===== config.mk =====
export PLATFORM = ihp-sg13g2
export DESIGN_NAME = seq_det_prog_flat
export DESIGN_NICKNAME = d
export VERILOG_FILES = /design/src/rtl/seq_det_pkg.sv /design/src/rtl/seq_det_if.sv /design/src/rtl/seq_det_cnt.sv /design/src/rtl/seq_det_prog.sv /design/src/flat_wrapper.sv
export SDC_FILE = /design/constraint.sdc
export NUM_CORES = 1
export LEC_CHECK = 0
export ABC_AREA = 1
export BUFFER_PORTS_ARGS = -buffer_cell sg13g2_buf_2
export CORE_AREA = 20 20 83 86
export CTS_CLUSTER_SIZE = 5
export DETAILED_ROUTE_END_ITERATION = 12
export DIE_AREA = 0 0 103 106
export PLACE_DENSITY = 0.53
export SLEW_MARGIN = 40
export SYNTH_ARGS = -nofsm -noshare
export SYNTH_HDL_FRONTEND = slang
export SYNTH_SLANG_ARGS = --single-unit

===== constraint.sdc =====
create_clock -name clk -period 0.9 [get_ports clk]
set_clock_uncertainty 0.05 [all_clocks]
set_input_delay 0.09 -clock clk [delete_from_list [all_inputs] [get_ports clk]]
set_output_delay 0.09 -clock clk [all_outputs]
set_load 0.03 [all_outputs]

===== src/rtl/seq_det_pkg.sv =====
// Shared types and bounds for the programmable serial pattern detector.
package seq_det_pkg;

  typedef enum logic [0:0] {ST_FILL, ST_FULL} seq_det_state_t;

  localparam int PAT_W_MIN = 2;
  localparam int PAT_W_MAX = 16;

endpackage


===== src/rtl/seq_det_if.sv =====
// Stream, pattern-programming and match-report signals of seq_det_prog.
interface seq_det_if #(
  parameter int PAT_W = 4,
  parameter int CNT_W = 8
);

  logic             in;
  logic             in_valid;
  logic             pat_load;
  logic [PAT_W-1:0] pat_val;
  logic             overlap;
  logic             cnt_clr;
  logic             out;
  logic [CNT_W-1:0] match_cnt;

  modport master (
    output in, in_valid, pat_load, pat_val, overlap, cnt_clr,
    input  out, match_cnt
  );

  modport slave (
    input  in, in_valid, pat_load, pat_val, overlap, cnt_clr,
    output out, match_cnt
  );

endinterface


===== src/rtl/seq_det_cnt.sv =====
// Saturating match counter; clear has priority over increment.
module seq_det_cnt #(
  parameter int CNT_W = 8
) (
  input  logic             clk,
  input  logic             rst,
  input  logic             i_inc,
  input  logic             i_clr,
  output logic [CNT_W-1:0] o_cnt
);

  logic [CNT_W-1:0] r_cnt;

  always_ff @(posedge clk) begin
    if (rst) begin
      r_cnt <= '0;
    end else if (i_clr) begin
      r_cnt <= '0;
    end else if (i_inc && (r_cnt != '1)) begin
      r_cnt <= r_cnt + 1'b1;
    end
  end

  assign o_cnt = r_cnt;

endmodule


===== src/rtl/seq_det_prog.sv =====
// Runtime-programmable serial pattern detector with registered match pulse.
// Build option: define SEQDET_MATCH_CNT_EN to include the saturating match counter.
module seq_det_prog
  import seq_det_pkg::*;
#(
  parameter int             PAT_W   = 4,
  parameter logic [PAT_W-1:0] RST_PAT = 4'b1001,
  parameter int             CNT_W   = 8
) (
  input logic      clk,
  input logic      rst,
  seq_det_if.slave bus
);

  localparam int               FILL_W   = $clog2(PAT_W + 1);
  localparam logic [FILL_W-1:0] FILL_MAX = FILL_W'(PAT_W);

  if (PAT_W < PAT_W_MIN || PAT_W > PAT_W_MAX) begin : g_bad_pat_w
    $error("seq_det_prog: PAT_W out of range");
  end

  logic [PAT_W-1:0]  r_pat;
  logic [PAT_W-1:0]  r_hist;
  logic [FILL_W-1:0] r_fill;
  logic              r_out;
  seq_det_state_t    r_state;

  logic [PAT_W-1:0]  w_hist_n;
  logic [FILL_W-1:0] w_fill_n;
  logic              w_full_n;
  logic              w_match;
  seq_det_state_t    w_state_n;

  // A load in the same cycle as a valid bit discards the bit.
  assign w_hist_n = {r_hist[PAT_W-2:0], bus.in};
  assign w_fill_n = (r_fill == FILL_MAX) ? FILL_MAX : r_fill + 1'b1;
  assign w_full_n = (r_state == ST_FULL) || (w_fill_n == FILL_MAX);
  assign w_match  = bus.in_valid && !bus.pat_load && w_full_n && (w_hist_n == r_pat);

  always_ff @(posedge clk) begin
    if (rst) begin
      r_state <= ST_FILL;
    end else begin
      r_state <= w_state_n;
    end
  end

  always_comb begin
    w_state_n = r_state;
    if (bus.pat_load) begin
      w_state_n = ST_FILL;
    end else if (bus.in_valid) begin
      if (w_match && !bus.overlap) begin
        w_state_n = ST_FILL;
      end else if (w_full_n) begin
        w_state_n = ST_FULL;
      end
    end
  end

  // Non-overlapping mode restarts the fill count so history is rebuilt from scratch.
  always_ff @(posedge clk) begin
    if (rst) begin
      r_pat  <= RST_PAT;
      r_hist <= '0;
      r_fill <= '0;
      r_out  <= 1'b0;
    end else begin
      r_out <= w_match;
      if (bus.pat_load) begin
        r_pat  <= bus.pat_val;
        r_fill <= '0;
      end else if (bus.in_valid) begin
        r_hist <= w_hist_n;
        r_fill <= (w_match && !bus.overlap) ? '0 : w_fill_n;
      end
    end
  end

  assign bus.out = r_out;

`ifdef SEQDET_MATCH_CNT_EN
  logic [CNT_W-1:0] w_cnt;

  seq_det_cnt #(
    .CNT_W (CNT_W)
  ) u_cnt (
    .clk   (clk),
    .rst   (rst),
    .i_inc (w_match),
    .i_clr (bus.cnt_clr),
    .o_cnt (w_cnt)
  );

  assign bus.match_cnt = w_cnt;
`else
  logic w_unused_cnt_clr;

  assign w_unused_cnt_clr = bus.cnt_clr;
  assign bus.match_cnt    = '0;
`endif

endmodule

===== src/flat_wrapper.sv =====
// flat-port wrapper written by rule: the top's interface ports become plain ports
module seq_det_prog_flat import seq_det_pkg::*;
#(
  parameter int             PAT_W   = 4,
  parameter logic [PAT_W-1:0] RST_PAT = 4'b1001,
  parameter int             CNT_W   = 8
)
  (clk, rst, bus_in, bus_in_valid, bus_pat_load, bus_pat_val, bus_overlap, bus_cnt_clr, bus_out, bus_match_cnt);
  seq_det_if #(.PAT_W(PAT_W), .CNT_W(CNT_W)) bus_i ();
  input logic clk;
  input logic rst;
  input wire logic [$bits(bus_i.in)-1:0] bus_in;
  input wire logic [$bits(bus_i.in_valid)-1:0] bus_in_valid;
  input wire logic [$bits(bus_i.pat_load)-1:0] bus_pat_load;
  input wire logic [$bits(bus_i.pat_val)-1:0] bus_pat_val;
  input wire logic [$bits(bus_i.overlap)-1:0] bus_overlap;
  input wire logic [$bits(bus_i.cnt_clr)-1:0] bus_cnt_clr;
  output wire logic [$bits(bus_i.out)-1:0] bus_out;
  output wire logic [$bits(bus_i.match_cnt)-1:0] bus_match_cnt;
  assign bus_i.in = bus_in;
  assign bus_i.in_valid = bus_in_valid;
  assign bus_i.pat_load = bus_pat_load;
  assign bus_i.pat_val = bus_pat_val;
  assign bus_i.overlap = bus_overlap;
  assign bus_i.cnt_clr = bus_cnt_clr;
  assign bus_out = bus_i.out;
  assign bus_match_cnt = bus_i.match_cnt;
  seq_det_prog #(.PAT_W(PAT_W), .RST_PAT(RST_PAT), .CNT_W(CNT_W)) u_core (.clk(clk), .rst(rst), .bus(bus_i));
endmodule

==> results of run 1 <==
-- state kept, by name, indices dropped and copies added (netlist names) --
signal          flops
u_core.r_fill       3
u_core.bus.out      1
u_core.r_pat        4
u_core.r_state      1
u_core.r_hist       3
-- through the flow --
stage / setup slack [ps] / power (µW)
6_report: 26.8 / 1020
3_5_place_dp: 40.3 / 850
3_3_place_gp: 41.9 / 849
5_1_grt: -48.2 / 1060
4_1_cts: 20.4 / 1020
2_1_floorplan: 103 / 833
-- final timing paths --
| path | startpoint | end | slack, ps | cells past startpoint |
|---|---|---|---|---|
| worst min-delay path | bus_pat_val[1] | u_core.r_pat[1] | 30 | 3 |
| worst max-delay path | u_core.r_fill[2] | u_core.r_fill[0] | 30 | 7 |
| worst min register to register | u_core.r_pat[3] | u_core.r_pat[3] | 260 | 2 |
| worst max register to register | u_core.r_fill[2] | u_core.r_fill[0] | 30 | 7 |
-- logic make-up after synthesis --
group           after synthesis
compound gates               17
xor+xnor                      5
buf+inv                      22
flops                        12
other cells                   2
simple gates                 22
-- metal layers --
metal / vias to the layer above / share of wire / GRT usage
Metal1: 294 / - / -
Metal2: 196 / 0.54 / 0.0662
Metal3: 2 / 0.46 / 0.0375
Metal4: 0 / 0.0016 / 0
Metal5: - / 0 / 0
-- final cells by class --
cell class              count  area [µm²]  area share
flip-flops and latches     12         595       0.415
multi-input cells          44         443       0.309
repair buffers             18         149       0.104
tie cells                  20         145       0.101
inverters                  13        74.4      0.0519
clock buffers               3        27.2      0.0190
-- cells in the mapped netlist (2+ instances only) --
library cell  instances  area share
o21ai_1               7       0.054
inv_1                13       0.060
nor2b_1               2       0.015
nand2_1               5       0.031
nand2b_1              2       0.015
buf_1                 8       0.049
a21oi_1               9       0.069
xnor2_1               5       0.061
nor2_2                2       0.018
dfrbpq_1             12        0.50
nor2_1                2       0.012
nand3_1               3       0.023
nor3_1                4       0.031
-- cell usage in the layout, fill, tap and decap left out, drive strengths merged --
master	netlist	layout
a21oi	9	9
nand2	6	6
nand3	3	3
xnor2	5	5
nand2b	2	2
nor3	4	4
o21ai	7	7
tiehi	1	12
inv	13	13
nor2	4	4
nor2b	2	2
a21o	1	1
buf	9	21
and3	1	1
dfrbpq	12	12
tielo	1	8
-- report_power, final --
group / internal [µW] / total (µW) / switching, µW
Clock: 66.9 / 174 / 107
Sequential: 735 / 745 / 9.74
Combinational: 36.3 / 97.6 / 61.4
Total: 838 / 1020 / 179
-- critical path, stage by stage, from the launching register on --
cell and delay, ps:
dfrbpq_2 210, inv_2 30, nand3_1 60, nor2b_2 100, nor2b_1 70, nand3_1 130
nand2_1 70, a21oi_2 60
-- repair_timing --
| item | in CTS | in global routing |
|---|---|---|
| resized for setup | 0 | 10 |
| setup endpoints to repair | 0 | 4 |
| setup buffers | 0 | 1 |
==> results.sh, run 1 <==
export IMPL_ys_warn_count=1
export IMPL_rsz0062_at_grt="true"
export IMPL_powerDensity_nw_per_um2=709
export IMPL_nFillCells=267
export IMPL_path_max_fanout=2
export IMPL_grt_use_total=0.0249
export IMPL_clk_latency_ps=160
export IMPL_ant_nets=0
export IMPL_die_x_um=103
export IMPL_finalHoldWorstSlack_ps=33.7
export IMPL_setup_viol=0
export IMPL_tightest_slew_ps=140
export IMPL_hpwl_mm=1.54
export IMPL_first_global_vias=511
export IMPL_clock_fmax_mhz=1150
export IMPL_end_kind="register"
export IMPL_muxShareOfSynthArea=0
export IMPL_outcome="finished clean"
export IMPL_period_share=0.970
export IMPL_wl_metal2_um=980
export IMPL_cp_start_kind="register"
export IMPL_antennaDiodeCount=0
export IMPL_finalCriticalPeriod_ps=873
export IMPL_leakagePower_uw=0.146
export IMPL_maxSlewViolCount=0
export IMPL_rows=16
export IMPL_numPortBuffers=10
export IMPL_syn_area_per_cell_um2=14.8
export IMPL_cp_required_ps=910
export IMPL_ys_seq_elements=12
export IMPL_drtIter0Drc=21
export IMPL_hold_viol=0
export IMPL_routedWlPerCell_um=16.6
export IMPL_drc=0
export IMPL_synth_simple_area_share=0.166
export IMPL_dr_pass1_iters=3
export IMPL_area_delta_synth_final_pct=21.4
export IMPL_clk_pin_slew_ps=70
export IMPL_placedCellCount=106
export IMPL_syn_area_um2=1180
export IMPL_clockBufferDepth=2
export IMPL_ys_seq_area_frac=0.498
export IMPL_cts_tree="built"
export IMPL_wl_metal3_um=838
export IMPL_place_area_um2=1370
export IMPL_cts_hold_buf=0
export IMPL_timing_slew_headroom=0.944
export IMPL_grt_ovfl_total=0
export IMPL_vias_per_cell=4.47
export IMPL_io_pins=20
export IMPL_numCtsBuffers=3
export IMPL_htreeDepth=1
export IMPL_postSynthCellCount=80
export IMPL_grt_pass1_wl_mm=2.90
export IMPL_hp_class="in -> reg"
export IMPL_synth_compound_area_frac=0.134
export IMPL_chipHeight_um=106
export IMPL_drv_fanout=0
export IMPL_nets=123
export IMPL_setup_tns_ps=0
export IMPL_die_area_um2=10900
export IMPL_drive_gt1_frac=0.236
export IMPL_ys_types=19
export IMPL_final_cells=110
export IMPL_ir_drop_mv=4.34
export IMPL_vias=492
export IMPL_setup_worst_path_class="reg -> reg"
export IMPL_start_util=0.313
export IMPL_core_area_um2=3770
export IMPL_gp_congestion=0.480
export IMPL_grt_max_degree=9
export IMPL_synth_xor_area_frac=0.0614
export IMPL_antenna_found_initial=0
export IMPL_clock_sinks=12
export IMPL_ys_flop_type="dfrbpq_1"
export IMPL_wl_metal4_um=3
export IMPL_fin_area_um2=1430
export IMPL_utilization=0.380
export IMPL_worst_ep_arrival_time_ps=880
export IMPL_wirelength_mm=1.82
export IMPL_root_buffer="buf_2"
export IMPL_tap_cells=0
export IMPL_synth_comb_area_leader="simple AND/OR/NAND/NOR gates"
export IMPL_maxCapViolCount=0
No activity file was read; power rests on OpenSTA's default activity.
==> inputs of run 2 (changes only) <==
==> constraint.sdc (replaced) <==
create_clock -name clk -period 0.91 [get_ports clk]
set_clock_uncertainty 0.05 [all_clocks]
set_input_delay 0.091 -clock clk [delete_from_list [all_inputs] [get_ports clk]]
set_output_delay 0.091 -clock clk [all_outputs]
set_load 0.03 [all_outputs]
==> run 2 against run 1 <==
Highest routed layer unchanged. Clock power about the same. First-iteration DRC count unchanged. Global-route usage unchanged. Largest power group unchanged. Largest cell class unchanged.
==> results.sh, run 2 (same netlist as run 1, synthesis figures left out) <==
export IMPL_ir_drop_mv=4.30
export IMPL_root_buffer="buf_2"
export IMPL_antenna_found_initial=0
export IMPL_vias_per_cell=4.47
export IMPL_internal_power_uw=829
export IMPL_cp_required_ps=920
export IMPL_nets=123
export IMPL_grt_max_degree=9
export IMPL_reg2reg_slack_ps=40
export IMPL_leakagePower_uw=0.146
export IMPL_nFillCells=267
export IMPL_drv_fanout=0
export IMPL_regMostFlops="u_core.r_pat"
export IMPL_routedWlPerCell_um=16.6
export IMPL_clkPwrFrac=0.172
export IMPL_drive_gt1_frac=0.236
export IMPL_drtIter0Drc=21
export IMPL_swShare=0.176
export IMPL_worst_ep_arrival_time_ps=880
export IMPL_outcome="finished clean"
export IMPL_placedCellCount=106
export IMPL_critPathMostFrequentCell="nand3_1"
export IMPL_rsz0062_at_grt="true"
export IMPL_pwr_share_comb=0.096
export IMPL_cts_hold_buf=0
export IMPL_first_global_vias=511
export IMPL_wirelength_mm=1.82
export IMPL_rows=16
export IMPL_die_area_um2=10900
export IMPL_place_area_um2=1370
export IMPL_io_pins=20
export IMPL_clk_latency_ps=160
export IMPL_grt_ovfl_total=0
export IMPL_hold_viol=0
export IMPL_dr_pass1_iters=3
export IMPL_setup_tns_ps=0
export IMPL_vias=492
export IMPL_area_delta_synth_final_pct=21.4
export IMPL_clock_fmax_mhz=1150
export IMPL_largest_reg_flops=4
export IMPL_gp_congestion=0.480
export IMPL_fin_area_um2=1430
export IMPL_timing_slew_headroom=0.944
export IMPL_cp_cell_sequence="inv_2 -> nand3_1 -> nor2b_2 -> nor2b_1 -> nand3_1 -> nand2_1 -> a21oi_2"
export IMPL_multi_input_area_um2=443
export IMPL_start_util=0.313
export IMPL_powerDensity_nw_per_um2=702
export IMPL_place_ws_ps=50.3
export IMPL_grt_use_total=0.0249
export IMPL_clk_pin_slew_ps=70
export IMPL_finalCriticalPeriod_ps=873
export IMPL_htreeDepth=1
export IMPL_regArea_um2=595
export IMPL_antennaDiodeCount=0
export IMPL_numPortBuffers=10
export IMPL_tap_cells=0
export IMPL_path_max_fanout=2
export IMPL_core_area_um2=3770
export IMPL_final_cells=110
export IMPL_fin_ws_ps=36.8
export IMPL_tightest_slew_ps=140
export IMPL_clockBufferDepth=2
export IMPL_maxSlewViolCount=0
export IMPL_hpwl_mm=1.54
export IMPL_chipHeight_um=106
export IMPL_setup_viol=0
export IMPL_p_seq_frac=0.732
export IMPL_cts_tree="built"
export IMPL_end_kind="register"
export IMPL_cp_start_kind="register"
export IMPL_crit_slowest_cell="dfrbpq_2"
export IMPL_numCtsBuffers=3
export IMPL_period_share=0.960
export IMPL_drc=0
export IMPL_maxCapViolCount=0
export IMPL_mostFrequentLayoutCells="13 x buf_2, 12 x tiehi, 11 x inv_1"
export IMPL_final_common_cell="buf_2"
export IMPL_hp_class="in -> reg"
export IMPL_reg_top3="u_core.r_pat: 4 flops, u_core.r_fill: 3 flops, u_core.r_hist: 3 flops"
export IMPL_slowest_delay_ps=210
export IMPL_p_switching_uw=177
export IMPL_clock_sinks=12
export IMPL_die_x_um=103
export IMPL_ant_nets=0
export IMPL_grt_pass1_wl_mm=2.90
export IMPL_setup_worst_path_class="reg -> reg"
==> run 2: path summary, 6_finish.rpt <==
| path | from | to | depth (start not counted) |
|---|---|---|---|
| worst min register to register | u_core.r_pat[3] | u_core.r_pat[3] | 2 |
| worst max register to register | u_core.r_fill[2] | u_core.r_fill[0] | 7 |
| worst min-delay path | bus_pat_val[1] | u_core.r_pat[1] | 3 |
| worst max-delay path | u_core.r_fill[2] | u_core.r_fill[0] | 7 |
==> run 2: power by group through the flow <==
| stage | combinational (µW) | clock (µW) | sequential (µW) |
|---|---|---|---|
| 2_1_floorplan | 77.3 | 0 | 747 |
| 3_3_place_gp | 92.1 | 0 | 748 |
| 5_1_grt | 107 | 208 | 735 |
| 6_report | 96.6 | 173 | 737 |
| 4_1_cts | 93.2 | 184 | 733 |
| 3_5_place_dp | 92.7 | 0 | 748 |
==> run 2: final cells by class <==
class,instances,area share
tie,20,0.101
sequential,12,0.415
timing repair buffer,18,0.104
multi-input combinational,44,0.309
clock buffer,3,0.0190
inverter,13,0.0519
==> run 2: stage by stage <==
stage	total power [µW]	utilization	hold WS, ps
6_report	1010	0.380	34.7
5_1_grt	1050	0.380	25.1
4_1_cts	1010	0.371	27.3
3_5_place_dp	841	0.363	213
3_3_place_gp	840	0.363	207
2_1_floorplan	824	-	140
==> run 2: layer usage <==
metal,GRT usage,wire length [µm],vias to the layer above
Metal1,-,-,294
Metal2,0.0662,980,196
Metal3,0.0375,838,2
Metal4,0,3,0
Metal5,0,0,-
==> run 2: critical path, delay by kind of cell, from the launching register on <==
kind                   cells  cell delay (ps)
AOI/OAI and AO/OA          1               60
buffers and inverters      1               30
DFF                        1              210
and+or+nand+nor            5              430
==> run 2: repair_timing <==
action                                  in CTS  in global routing
endpoints found under the setup margin       0                  4
setup buffers                                0                  1
resized for setup                            0                 10
==> inputs of run 3 (changes only) <==
--- a/config.mk
+++ b/config.mk
@@ -11,8 +11,7 @@
 export CTS_CLUSTER_SIZE = 5
 export DETAILED_ROUTE_END_ITERATION = 12
 export DIE_AREA = 0 0 103 106
-export PLACE_DENSITY = 0.53
-export SLEW_MARGIN = 40
 export SYNTH_ARGS = -nofsm -noshare
 export SYNTH_HDL_FRONTEND = slang
+export SYNTH_HIERARCHICAL = 1
 export SYNTH_SLANG_ARGS = --single-unit
==> run 3 against run 2 <==
Clock-buffer cell count unchanged. Non-clock buffer count down 5. Critical path type unchanged. Critical path depth fell by 1. Area after synthesis decreased by 1.2%. Critical endpoint is now u_core/r_fill[0]. Register-to-register slack barely moved. Combinational power increased by 3.4%. Synthesized cell count is the same. Final cell count down 4.5%.
==> results.sh, run 3 <==
export IMPL_grt_util_metal4=0
export IMPL_period_share=0.955
export IMPL_io_pins=20
export IMPL_syn_area_um2=1170
export IMPL_rows=16
export IMPL_grt_max_degree=9
export IMPL_use_metal3=0.0398
export IMPL_crit_slowest_cell="dfrbpq_2"
export IMPL_ys_warn_count=4
export IMPL_setup_viol=0
export IMPL_routedWlPerCell_um=17.9
export IMPL_timing_slew_headroom=0.934
export IMPL_powerDensity_nw_per_um2=739
export IMPL_tap_cells=0
export IMPL_placedCellCount=102
export IMPL_cp_required_ps=920
export IMPL_ys_seq_elements=12
export IMPL_gp_congestion=0.487
export IMPL_setup_tns_ps=0
export IMPL_nets=118
export IMPL_drive_gt1_frac=0.219
export IMPL_cp_start_kind="register"
export IMPL_tightest_slew_ps=165
export IMPL_maxSlewViolCount=0
export IMPL_die_x_um=103
export IMPL_leakagePower_uw=0.150
export IMPL_final_common_cell="inv_1"
export IMPL_drv_fanout=0
export IMPL_path_max_fanout=2
export IMPL_slowest_delay_ps=200
export IMPL_ir_drop_mv=2.77
export IMPL_vias=489
export IMPL_regMostFlops="u_core/r_pat"
export IMPL_first_global_vias=516
export IMPL_root_buffer="buf_2"
export IMPL_cts_hold_buf=0
export IMPL_finalCriticalPeriod_ps=869
export IMPL_drc=0
export IMPL_ys_types=18
export IMPL_numCtsBuffers=3
export IMPL_numPortBuffers=10
export IMPL_path_buf_inv=0
export IMPL_nFillCells=267
export IMPL_ant_nets=0
export IMPL_worst_ep_arrival_time_ps=880
export IMPL_ys_seq_area_frac=0.504
export IMPL_htreeDepth=1
export IMPL_syn_area_per_cell_um2=14.6
export IMPL_hold_viol=0
export IMPL_finalHoldWorstSlack_ps=18.9
export IMPL_clk_pin_slew_ps=70
export IMPL_outcome="finished clean"
export IMPL_ys_flop_type="dfrbpq_1"
export IMPL_yosysTopAreaCellShare=0.504
export IMPL_maxCapViolCount=0
export IMPL_vias_per_cell=4.66
export IMPL_rsz0062_at_grt="true"
export IMPL_grt_busiest_layer="Metal2"
export IMPL_yosys_area_top_type="dfrbpq_1"
export IMPL_metal2_usage=0.0754
export IMPL_grt_use_total=0.0275
export IMPL_clk_latency_ps=170
export IMPL_clock_fmax_mhz=1150
export IMPL_wirelength_mm=1.88
export IMPL_power_total_uw=1020
export IMPL_start_util=0.309
export IMPL_largest_reg_flops=4
export IMPL_hpwl_mm=1.49
export IMPL_core_area_um2=3770
export IMPL_antennaDiodeCount=0
export IMPL_clockBufferDepth=2
export IMPL_path_delay_family="simple AND/OR/NAND/NOR gates"
export IMPL_cts_tree="built"
export IMPL_fin_ws_ps=40.5
export IMPL_place_ws_ps=21.1
export IMPL_yosysMostFrequentCell="inv_1"
export IMPL_cts_setup_buffers=0
export IMPL_synthTopCellsByCount="15 x inv_1, 12 x dfrbpq_1, 10 x a21oi_1"
export IMPL_synth_area_leaders="dfrbpq_1 50%, a21oi_1 7.8%, inv_1 7.0%"
export IMPL_die_area_um2=10900
export IMPL_grt_ovfl_total=0
export IMPL_grt_pass1_wl_mm=3.10
export IMPL_mostFrequentLayoutCells="15 x inv_1, 13 x buf_2, 12 x tiehi"
export IMPL_final_cells=105
export IMPL_clock_sinks=12
export IMPL_end_kind="register"
export IMPL_hp_class="in -> reg"
export IMPL_cp_cell_sequence="xnor2_1 -> nand2_2 -> nor2b_2 -> nand4_1 -> nand2_1 -> a21oi_1"
export IMPL_setup_worst_path_class="reg -> reg"
export IMPL_drtIter0Drc=17
export IMPL_antenna_found_initial=0
export IMPL_dr_pass1_iters=4
export IMPL_reg_top3="u_core/r_pat: 4 flops, u_core/r_fill: 3 flops, u_core/r_hist: 3 flops"
export IMPL_area_delta_synth_final_pct=17.9
export IMPL_chipHeight_um=106
export IMPL_postSynthCellCount=80
==> run 3: layer usage <==
| metal | vias to the layer above | wire length (µm) | share of wire |
|---|---|---|---|
| Metal5 | - | 0 | 0 |
| Metal4 | 0 | 10 | 0.0053 |
| Metal3 | 4 | 785 | 0.42 |
| Metal2 | 203 | 1080 | 0.58 |
| Metal1 | 282 | - | - |
==> run 3: area by class of cell <==
type | instances | area (µm²) | area share
Clock buffer | 3 | 27.2 | 0.0198
Inverter | 15 | 81.6 | 0.0594
Multi-Input combinational cell | 42 | 412 | 0.299
Sequential cell | 12 | 597 | 0.434
Tie cell | 20 | 145 | 0.106
Timing Repair Buffer | 13 | 112 | 0.0818
==> run 3: per-stage QoR <==
step / utilization / cell area (µm²)
after floorplan: - / 1300
after global placement: 0.352 / 1330
after detailed placement: 0.352 / 1330
after CTS: 0.359 / 1360
after global routing: 0.364 / 1380
final: 0.364 / 1380
==> run 3: kinds of logic (layout without fill, tap and decap cells) <==
family	count (synthesis)	count (layout)	share of synthesized area
compound gates	18	18	0.140
xor+xnor	5	5	0.0622
buf+inv	24	31	0.140
flops	12	12	0.504
other cells	2	20	0.0124
simple gates	19	19	0.142
==> run 3: repair_timing <==
| action | 4_1_cts | 5_1_grt |
|---|---|---|
| endpoints found under the hold margin | 0 | 0 |
| setup endpoints to repair | 0 | 4 |
| gates resized for setup | 0 | 8 |
==> run 3: path summary, 6_finish.rpt <==
check	from	endpoint	slack (ps)	cells after the start
max	u_core/r_pat[0]	u_core/r_fill[0]	40	6
min	rst	u_core/bus.out	20	2
max reg2reg	u_core/r_pat[0]	u_core/r_fill[0]	40	6
min reg2reg	u_core/r_pat[3]	u_core/r_pat[3]	260	2
==> run 3: where the power goes <==
group | internal (µW) | total, µW | switching, µW
sequential | 729 | 738 | 9.52
combinational | 36.1 | 99.9 | 63.8
clock | 66.3 | 178 | 112
total | 831 | 1020 | 185
